`src/rtl/freq_meter.sv`:
```
// rtl/freq_meter.sv - gated rising-edge counter over a GATE_CYCLES window.
// Define FREQ_METER_PERIOD_EN to add edge-to-edge period measurement.
module freq_meter #(
  parameter int GATE_CYCLES = 125000000,
  parameter int CNT_W       = 32
) (
  input  logic             clk,
  input  logic             reset,
  input  logic             sig_in,
  input  logic             enable,
  output logic [CNT_W-1:0] freq,
  output logic             valid,
  output logic             overflow
`ifdef FREQ_METER_PERIOD_EN
  ,
  output logic [CNT_W-1:0] period,
  output logic             period_valid
`endif
);

  localparam int GATE_W = $clog2(GATE_CYCLES);
  localparam logic [GATE_W-1:0] GATE_LAST = GATE_W'(GATE_CYCLES - 1);
  localparam logic [CNT_W-1:0]  CNT_MAX   = '1;

  typedef enum logic {IDLE, MEASURE} state_t;

  state_t            state_q, state_d;
  logic              s1_q, s2_q, s3_q;
  logic [GATE_W-1:0] gate_q, gate_d;
  logic [CNT_W-1:0]  edge_cnt_q, edge_cnt_d;
  logic              sat_q, sat_d;
  logic [CNT_W-1:0]  freq_q, freq_d;
  logic              valid_q, valid_d;
  logic              overflow_q, overflow_d;
  logic              edge_det;
  logic              cnt_full;

  always_comb begin
    edge_det   = s2_q & ~s3_q;
    cnt_full   = (edge_cnt_q == CNT_MAX);
    state_d    = state_q;
    gate_d     = gate_q;
    edge_cnt_d = edge_cnt_q;
    sat_d      = sat_q;
    freq_d     = freq_q;
    overflow_d = overflow_q;
    valid_d    = 1'b0;
    case (state_q)
      IDLE: begin
        gate_d     = '0;
        edge_cnt_d = '0;
        sat_d      = 1'b0;
        if (enable) state_d = MEASURE;
      end
      default: begin
        if (!enable) begin
          // Abort: partial window is dropped, published results untouched
          state_d    = IDLE;
          gate_d     = '0;
          edge_cnt_d = '0;
          sat_d      = 1'b0;
        end else if (gate_q == GATE_LAST) begin
          freq_d     = cnt_full ? CNT_MAX : edge_cnt_q + CNT_W'(edge_det);
          overflow_d = sat_q | (cnt_full & edge_det);
          valid_d    = 1'b1;
          gate_d     = '0;
          edge_cnt_d = '0;
          sat_d      = 1'b0;
        end else begin
          gate_d = gate_q + GATE_W'(1);
          if (edge_det) begin
            if (cnt_full) sat_d = 1'b1;
            else          edge_cnt_d = edge_cnt_q + CNT_W'(1);
          end
        end
      end
    endcase
  end

  always_ff @(posedge clk or posedge reset) begin
    if (reset) begin
      state_q    <= IDLE;
      s1_q       <= 1'b0;
      s2_q       <= 1'b0;
      s3_q       <= 1'b0;
      gate_q     <= '0;
      edge_cnt_q <= '0;
      sat_q      <= 1'b0;
      freq_q     <= '0;
      valid_q    <= 1'b0;
      overflow_q <= 1'b0;
    end else begin
      state_q    <= state_d;
      s1_q       <= sig_in;
      s2_q       <= s1_q;
      s3_q       <= s2_q;
      gate_q     <= gate_d;
      edge_cnt_q <= edge_cnt_d;
      sat_q      <= sat_d;
      freq_q     <= freq_d;
      valid_q    <= valid_d;
      overflow_q <= overflow_d;
    end
  end

  assign freq     = freq_q;
  assign valid    = valid_q;
  assign overflow = overflow_q;

`ifdef FREQ_METER_PERIOD_EN
  logic [CNT_W-1:0] per_cnt_q, per_cnt_d;
  logic             armed_q, armed_d;
  logic [CNT_W-1:0] period_q, period_d;
  logic             period_valid_q, period_valid_d;

  // per_cnt holds the distance from the last edge, so it loads 1 on an edge
  always_comb begin
    per_cnt_d      = per_cnt_q;
    armed_d        = armed_q;
    period_d       = period_q;
    period_valid_d = 1'b0;
    if (!(state_q == MEASURE && enable)) begin
      armed_d = 1'b0;
    end else if (edge_det) begin
      if (armed_q) begin
        period_d       = per_cnt_q;
        period_valid_d = 1'b1;
      end
      armed_d   = 1'b1;
      per_cnt_d = CNT_W'(1);
    end else if (per_cnt_q != CNT_MAX) begin
      per_cnt_d = per_cnt_q + CNT_W'(1);
    end
  end

  always_ff @(posedge clk or posedge reset) begin
    if (reset) begin
      per_cnt_q      <= '0;
      armed_q        <= 1'b0;
      period_q       <= '0;
      period_valid_q <= 1'b0;
    end else begin
      per_cnt_q      <= per_cnt_d;
      armed_q        <= armed_d;
      period_q       <= period_d;
      period_valid_q <= period_valid_d;
    end
  end

  assign period       = period_q;
  assign period_valid = period_valid_q;
`endif

endmodule

```
`config.mk`:
```
export PLATFORM = ihp-sg13g2
export DESIGN_NAME = freq_meter
export DESIGN_NICKNAME = d
export VERILOG_FILES = /design/src/rtl/freq_meter.sv
export SDC_FILE = /design/constraint.sdc
export NUM_CORES = 1
export LEC_CHECK = 0
export BUFFER_PORTS_ARGS = -buffer_cell sg13g2_buf_2
export CORE_UTILIZATION = 54
export DETAILED_ROUTE_END_ITERATION = 10
export PLACE_DENSITY = 0.78
export SKIP_CTS_REPAIR_TIMING = 1
export SYNTH_ARGS = -nofsm -noshare
export SYNTH_HDL_FRONTEND = slang
export SYNTH_SLANG_ARGS = --single-unit
```
`constraint.sdc`:
```
create_clock -name clk -period 2.4 [get_ports clk]
set_input_delay 0.36 -clock clk [delete_from_list [all_inputs] [get_ports clk]]
set_output_delay 0.36 -clock clk [all_outputs]
set_load 0.02 [all_outputs]
```
**Yosys cells after proc, flatten, opt, wreduce, memory -nomap -nowiden**

Cells that the tools add are included.

- Word-level logic and storage cells: 43
- Input bits: 4
- Register bits after elaboration: 98

- Bitwise gates (word level): 4
- $add $sub $neg: 3
- Equal/unequal tests: 5
- Multiplexer cells: 18
- Reductions and logical operators: 3

Operators with widths:

| kind | number |
|---|---|
| 32-bit 2-to-1 mux | 6 |
| 27-bit 2-to-1 mux | 3 |
| 32-bit by 1-bit adder with 32-bit output | 1 |
| 32-bit by 1-bit adder with 32-bit output, second input constant | 1 |
| 32-bit equality test, second input constant | 1 |
| 27-bit by 1-bit adder with 27-bit output, second input constant | 1 |
| 27-bit equality test, second input constant | 1 |
| 1-bit 2-to-1 mux | 9 |
| 4-bit by 2-bit inequality test with 1-bit output, second input constant | 2 |
| 4-bit by 3-bit inequality test with 1-bit output, second input constant | 1 |
| 2-bit AND reduction | 2 |
| 3-bit AND reduction | 1 |
| 1-bit AND | 2 |
| 1-bit inverter | 1 |
| 1-bit OR | 1 |

**Logic depth before layout (Yosys ltp)**

Gate-level depths: netlist (run 1).

- Depth in word-level cells: 6
- Mapped depth: 9
- Mapped depth without buffers: 5

**Worst setup path before layout (run 1)**

Ideal clock, no wire load.

- Path type: input to register
- From: in enable
- To: reg freq_q[22], in the netlist freq[22]
- Arrival: 1.206 ns
- Path buffers: 3
- Stages on the path: 8
- Slack: 1.065 ns
- Cell sequence: nand2_1 -> or3_1 -> buf_4 -> or3_1 -> buf_4 -> nor2_2 -> buf_8 -> a22oi_1

- Cells in the longest elaborated chain, start to end: 1

RTL lines:

| item | RTL line | text |
|---|---|---|
| from (decl) | 10 | `input logic enable,` |
| 3-bit AND reduction (no line) | -- |  |
| to (signal assigned) | 100 | `freq_q <= freq_d;` |
| to (decl) | 32 | `logic [CNT_W-1:0] freq_q, freq_d;` |

No other way between the ends.
A chain may end at the register's enable or synchronous reset.

**Worst setup path in the final report (run 1)**

- From: reg edge_cnt_q[7]
- To: reg overflow_q, in the netlist overflow

- Cells in the longest elaborated chain, start to end: 3

RTL lines:

| item | RTL line | text |
|---|---|---|
| from (decl) | 30 | `logic [CNT_W-1:0] edge_cnt_q, edge_cnt_d;` |
| from (signal assigned) | 98 | `edge_cnt_q <= edge_cnt_d;` |
| 32-bit equality test | 40 | `cnt_full = (edge_cnt_q == CNT_MAX);` |
| 1-bit AND | 64 | `overflow_d = sat_q \| (cnt_full & edge_det);` |
| 1-bit OR | 64 |  |
| to (signal assigned) | 102 | `overflow_q <= overflow_d;` |
| to (decl) | 34 | `logic overflow_q, overflow_d;` |

No other way between the ends.

==> results of run 1 <==
==> sequential cells by signal (all words and copies together), names as in the netlist <==
register    flops
sat_q           1
edge_cnt_q     32
s2_q            1
overflow        1
gate_q         27
s3_q            1
state_q         1
freq           32
s1_q            1
valid           1
==> kinds of logic (layout without fill, tap and decap cells) <==
| kind of cell | count (synthesis) | count (layout) | synth area share |
|---|---|---|---|
| AOI/OAI and AO/OA | 71 | 71 | 0.0798 |
| xor gates and xnor gates | 43 | 43 | 0.0718 |
| buffers and inverters | 72 | 141 | 0.0643 |
| DFF | 98 | 98 | 0.552 |
| muxes | 3 | 3 | 0.00626 |
| and+or+nand+nor | 207 | 207 | 0.226 |
==> worst max-delay path by stage <==
stage / start / end / slack (ps) / depth (start not counted)
finish: edge_cnt_q[7] / overflow / 580 / 6
global route: edge_cnt_q[9] / freq[27] / 350 / 6
CTS: edge_cnt_q[9] / freq[27] / 590 / 6
detailed placement: edge_cnt_q[9] / freq[27] / 610 / 6
global placement: edge_cnt_q[9] / freq[27] / 650 / 6
floorplan: reset / edge_cnt_q[0] / 140 / 1
==> stage by stage <==
stage          hold slack (ps)  worst slack [ps]  cell area [um^2]
2_1_floorplan              184               144              8700
3_3_place_gp               185               648              8950
3_5_place_dp               189               612              8950
4_1_cts                   97.2               588              9410
5_1_grt                   58.9               354              9410
6_report                   115               579              9410
==> critical path: stages (launching register included) <==
cell             delay [ps]
sg13g2_dfrbpq_1         250
sg13g2_nand4_1          310
sg13g2_or3_1            230
sg13g2_nor4_1           490
sg13g2_buf_2            240
sg13g2_nand2_1           90
sg13g2_a22oi_1           90
==> routing by layer <==
metal	up-vias	share of wire
Metal1	1913	-
Metal2	1665	0.56
Metal5	-	0
Metal3	87	0.41
Metal4	0	0.033
==> synth_stat cells <==
cell type | n | area, um^2
sg13g2_a22oi_1 | 18 | 195
sg13g2_and4_1 | 7 | 102
sg13g2_a21o_1 | 5 | 63.5
sg13g2_nor3_2 | 1 | 16.3
sg13g2_nand3b_1 | 1 | 12.7
sg13g2_buf_1 | 16 | 116
sg13g2_nor2_1 | 47 | 341
sg13g2_nand4_1 | 25 | 272
sg13g2_xnor2_1 | 25 | 363
sg13g2_nor4_2 | 2 | 43.5
sg13g2_xor2_1 | 18 | 261
sg13g2_and3_1 | 3 | 38.1
sg13g2_nor2b_1 | 5 | 45.4
sg13g2_or2_1 | 5 | 45.4
sg13g2_o21ai_1 | 17 | 154
sg13g2_nor4_1 | 20 | 218
sg13g2_nor3_1 | 10 | 90.7
sg13g2_nand2_1 | 32 | 232
sg13g2_buf_8 | 2 | 47.2
sg13g2_nand2b_1 | 4 | 36.3
sg13g2_nor2_2 | 1 | 10.9
sg13g2_nand3_1 | 24 | 218
sg13g2_or3_1 | 9 | 114
sg13g2_dfrbpq_1 | 98 | 4800
sg13g2_a21oi_1 | 31 | 281
sg13g2_buf_4 | 4 | 58.1
sg13g2_and2_1 | 6 | 54.4
sg13g2_inv_1 | 32 | 174
sg13g2_mux2_1 | 3 | 54.4
sg13g2_buf_2 | 18 | 163
sg13g2_or4_1 | 5 | 72.6
==> final cells by class <==
class | count | area [um^2]
fill | 806 | 6330
sequential | 98 | 4800
inverter | 32 | 174
timing repair buffer | 78 | 635
multi-input combinational | 324 | 3340
clock inverter | 14 | 76.2
clock buffer | 17 | 392
==> power breakdown <==
part           internal (mW)  total (mW)  switching, mW
clock network          0.520       0.924          0.404
registers               2.16        2.17        0.00241
logic                0.00962      0.0430         0.0333
==> flow_summary.json, run 1 <==
{
  "status": "finished with violations",
  "violations": "fanout limit",
  "worstSetupStartpointType": "register",
  "launch_instance_of_the_worst_register_to_register_path": "edge_cnt_q[7]",
  "clk_latency_ps": 340,
  "seq_area_frac_synth": 0.552,
  "tns_ps": 0,
  "critPathMaxFanout": 7,
  "antenna_left": 0,
  "worst_ir_drop_vdd_mv": 2.61,
  "worst_setup_path_end_kind": "register",
  "final_critical_period_ps": 1820,
  "metal2_routed_wirelength_after_detailed_routing_um": 7760,
  "post-route-drc-count": 0,
  "routed_wire_length_per_instance_um": 24.5,
  "net_count_of_the_mapped_netlist": 498,
  "worst_clock_skew_ps": 10.5,
  "finalSetupViolations": 0,
  "synth_area_um2": 8700,
  "use_metal2": 0.206,
  "detailedPlacementHpwl_um": 10600,
  "hold_path_end": "s1_q",
  "metal3RoutedLength_um": 5600,
  "timing.rr.end": "overflow",
  "nWellTaps": 0,
  "die_width_um": 162,
  "via_count": 3665,
  "drtIter0Drc": 252,
  "synthesis_stage_register_bit_count": 98,
  "ys_types": 31,
  "grt_start_max_net_pins": 17,
  "cts_buffers": 17,
  "global_route.usage.metal3": 0.109,
  "timing.slew.headroom": 0.752,
  "clock-root-buffer": "sg13g2_buf_4",
  "globalRouteOverflowTotal": 0,
  "rr_worst_depth": 6,
  "finalPower_mw": 3.13,
  "min_from": "sig_in",
  "synth.yosys.warnings": 1,
  "avgViaCountPerCell": 6.51,
  "final_core_utilization": 0.598,
  "layoutNonFillerInstCount": 563,
  "pre_antenna_drt_iters": 4,
  "crit_required_ps": 2610,
  "drv_fanout": 1,
  "grt_use_metal4": 0,
  "hp-class": "in -> reg",
  "max_slew.worst_pin.slew_ps": 621,
  "most_common_cell_after_layout_fill_and_taps_aside": "sg13g2_dfrbpq_1",
  "area_of_the_die_um2": 26200,
  "hold_viol": 0,
  "clkSlewWorstSetupHoldPaths_ps": 40,
  "rows": 33,
  "worst-r2r-setup-slack_ps": 580,
  "post_synth_inst_count": 494,
  "groute.usage.overall": 0.0758,
  "area_growth_syn_to_layout_pct": 8.26,
  "grt_setup_unrepaired": "false",
  "hold_path_depth": 1,
  "ios": 38,
  "critPathArrivalTime_ps": 2030,
  "globalRoute.busiestLayer": "Metal2",
  "grt_antenna_before_repair": 0,
  "final_layout_size_suffix_gt1_frac": 0.105,
  "final_max_slew_viol_count": 0,
  "timing.final.crit_share": 0.759,
  "antenna_cells": 0,
  "clock_tree.htree_level_count": 4,
  "coreArea_um2": 15700,
  "maxClockFrequency_mhz": 549,
  "grt_first_pass_wirelength_um": 23500,
  "final_cell_mix": "98 x sg13g2_dfrbpq_1, 47 x sg13g2_nor2_1, 46 x sg13g2_inv_1",
  "route.final.wire_length_um": 13800,
  "synth.avg_cell_area_um2": 17.6,
  "clock_sink_total": 98,
  "detailroute.wirelength.metal4_um": 458,
  "cap_viol_max_count": 0,
  "via_count_of_the_first_global_routing_pass": 3771,
  "p_leak_nw": 442,
  "final_net_count": 555,
  "ctsLongestPathBuffers": 2,
  "tritoncts_clock_tree": "built",
  "i_o_buffers": 37,
  "place.detailed.instances": 532,
  "initial_core_util": 0.552,
  "type_of_the_worst_setup_path": "reg -> reg",
  "die_height_um": 162,
  "pwr_density_cell_nw_per_um2": 333,
  "weighted_congestion_reported_at_the_end_of_routability_driven_placement": 0.453
}
No activity file was read; power rests on OpenSTA's default activity.
==> run 2, diff against run 1 <==
==> constraint.sdc (replaced) <==
create_clock -name clk -period 1.6 [get_ports clk]
set_input_delay 0.24 -clock clk [delete_from_list [all_inputs] [get_ports clk]]
set_output_delay 0.24 -clock clk [all_outputs]
set_load 0.02 [all_outputs]
==> flow_summary.json, run 2 (same netlist as run 1, synthesis figures left out) <==
{
  "p_leak_nw": 426,
  "die_width_um": 162,
  "timing.critical_path.cells": "nand3b_1, nor4_1, buf_2, nand4_1, xor2_1, a21oi_1",
  "hold_ws_ps": 159,
  "groute.usage.overall": 0.0778,
  "antenna_cells": 0,
  "worstSetupStartpointType": "register",
  "place.detailed.instances": 557,
  "worst_setup_path_end_kind": "register",
  "final_layout_size_suffix_gt1_frac": 0.112,
  "clk_latency_ps": 330,
  "final_cell_mix": "98 x sg13g2_dfrbpq_1, 61 x sg13g2_buf_1, 47 x sg13g2_nor2_1",
  "maxClockFrequency_mhz": 668,
  "cts_buffers": 17,
  "initial_core_util": 0.552,
  "detailedPlacementHpwl_um": 11300,
  "clock_tree.htree_level_count": 4,
  "type_of_the_worst_setup_path": "reg -> reg",
  "final_critical_period_ps": 1500,
  "drv_fanout": 1,
  "hp-class": "in -> async",
  "max_slew.worst_pin.slew_ps": 401,
  "postLayoutCellArea_um2": 9670,
  "antenna_left": 0,
  "worst_ir_drop_vdd_mv": 5.86,
  "status": "finished with violations",
  "nWellTaps": 0,
  "tritoncts_clock_tree": "built",
  "crit_required_ps": 1810,
  "clock_sink_total": 98,
  "area_of_the_die_um2": 26200,
  "die_height_um": 162,
  "worst_clock_skew_ps": 3.24,
  "area_growth_syn_to_layout_pct": 11.2,
  "max_stage_delay_ps": 350,
  "final_core_utilization": 0.614,
  "pwr_density_cell_nw_per_um2": 489,
  "ctsLongestPathBuffers": 2,
  "clock-root-buffer": "sg13g2_buf_4",
  "grt_start_max_net_pins": 17,
  "timing.slew.headroom": 0.840,
  "worst_path_max_delay_cell": "sg13g2_nor4_1",
  "cap_viol_max_count": 0,
  "finalSetupViolations": 0,
  "crit_path_setup_slack_layout_ps": 102,
  "i_o_buffers": 37,
  "pre_antenna_drt_iters": 4,
  "critPathArrivalTime_ps": 1710,
  "rows": 33,
  "final_max_slew_viol_count": 0,
  "layoutNonFillerInstCount": 591,
  "timing.final.crit_share": 0.936,
  "coreArea_um2": 15700,
  "placement.setup.worst_slack_ps": 83.7,
  "final_net_count": 583,
  "critPathMaxFanout": 8,
  "grt_setup_unrepaired": "false",
  "violations": "fanout limit",
  "weighted_congestion_reported_at_the_end_of_routability_driven_placement": 0.494,
  "via_count": 3803,
  "grt_antenna_before_repair": 0,
  "tns_ps": 0,
  "route.final.wire_length_um": 14600,
  "globalRouteOverflowTotal": 0,
  "finalPower_mw": 4.72,
  "place_area_um2": 9160,
  "clkSlewWorstSetupHoldPaths_ps": 40,
  "via_count_of_the_first_global_routing_pass": 3738,
  "hold_viol": 0,
  "routed_wire_length_per_instance_um": 24.8,
  "most_common_cell_after_layout_fill_and_taps_aside": "sg13g2_dfrbpq_1",
  "grt_first_pass_wirelength_um": 23700,
  "post-route-drc-count": 0,
  "avgViaCountPerCell": 6.43,
  "ios": 38,
  "drtIter0Drc": 318
}
==> run 2: cell count changes in the layout (fill, tap and decap cells not counted) <==
cell / delta
sg13g2_inv_2: +1
sg13g2_buf_2: +3
sg13g2_buf_4: +1
sg13g2_buf_8: +1
sg13g2_inv_1: -1
sg13g2_dlygate4sd3_1: +2
sg13g2_buf_1: +21
sg13g2_a21o_1: -1
sg13g2_a21o_2: +1
==> run 2: final cells by class <==
| class | count | area [um^2] |
|---|---|---|
| clock buffers | 17 | 392 |
| clock inverters | 14 | 76.2 |
| fillers | 811 | 6080 |
| inverters | 32 | 176 |
| multi-input cells | 324 | 3340 |
| flip-flops and latches | 98 | 4800 |
| repair buffers | 106 | 885 |
==> run 2: worst paths after layout <==
| check | startpoint | endpoint | slack (ps) | cells past startpoint |
|---|---|---|---|---|
| max | s2_q | edge_cnt_q[28] | 100 | 6 |
| min | reset | edge_cnt_q[2] | 160 | 2 |
| max reg2reg | s2_q | edge_cnt_q[28] | 100 | 6 |
| min reg2reg | s1_q | s2_q | 200 | 0 |
| max in group asynchronous | reset | edge_cnt_q[23] | 900 | 4 |
| min in group clk | s1_q | s2_q | 200 | 0 |
==> run 2: power by group <==
part	switching (mW)	total, mW	internal (mW)
Clock	0.616	1.40	0.781
Combinational	0.0544	0.0768	0.0224
Sequential	0.00364	3.25	3.25
Total	0.674	4.72	4.05
==> run 2: critical path, delay by kind of cell (launching register included) <==
kind	cells	cell delay [ps]
AND/OR/NAND/NOR	3	710
flip-flops	1	200
buffers and inverters	1	210
AO/OA/AOI/OAI	1	100
XOR/XNOR	1	150
==> run 2: routing by layer <==
layer   share of wire  wire length (um)  GRT usage  up-vias
Metal4          0.032               471          0        3
Metal2           0.56              8260      0.211     1745
Metal1              -                 -          -     1973
Metal3           0.40              5880      0.112       82
Metal5         0.0014                21          0        -
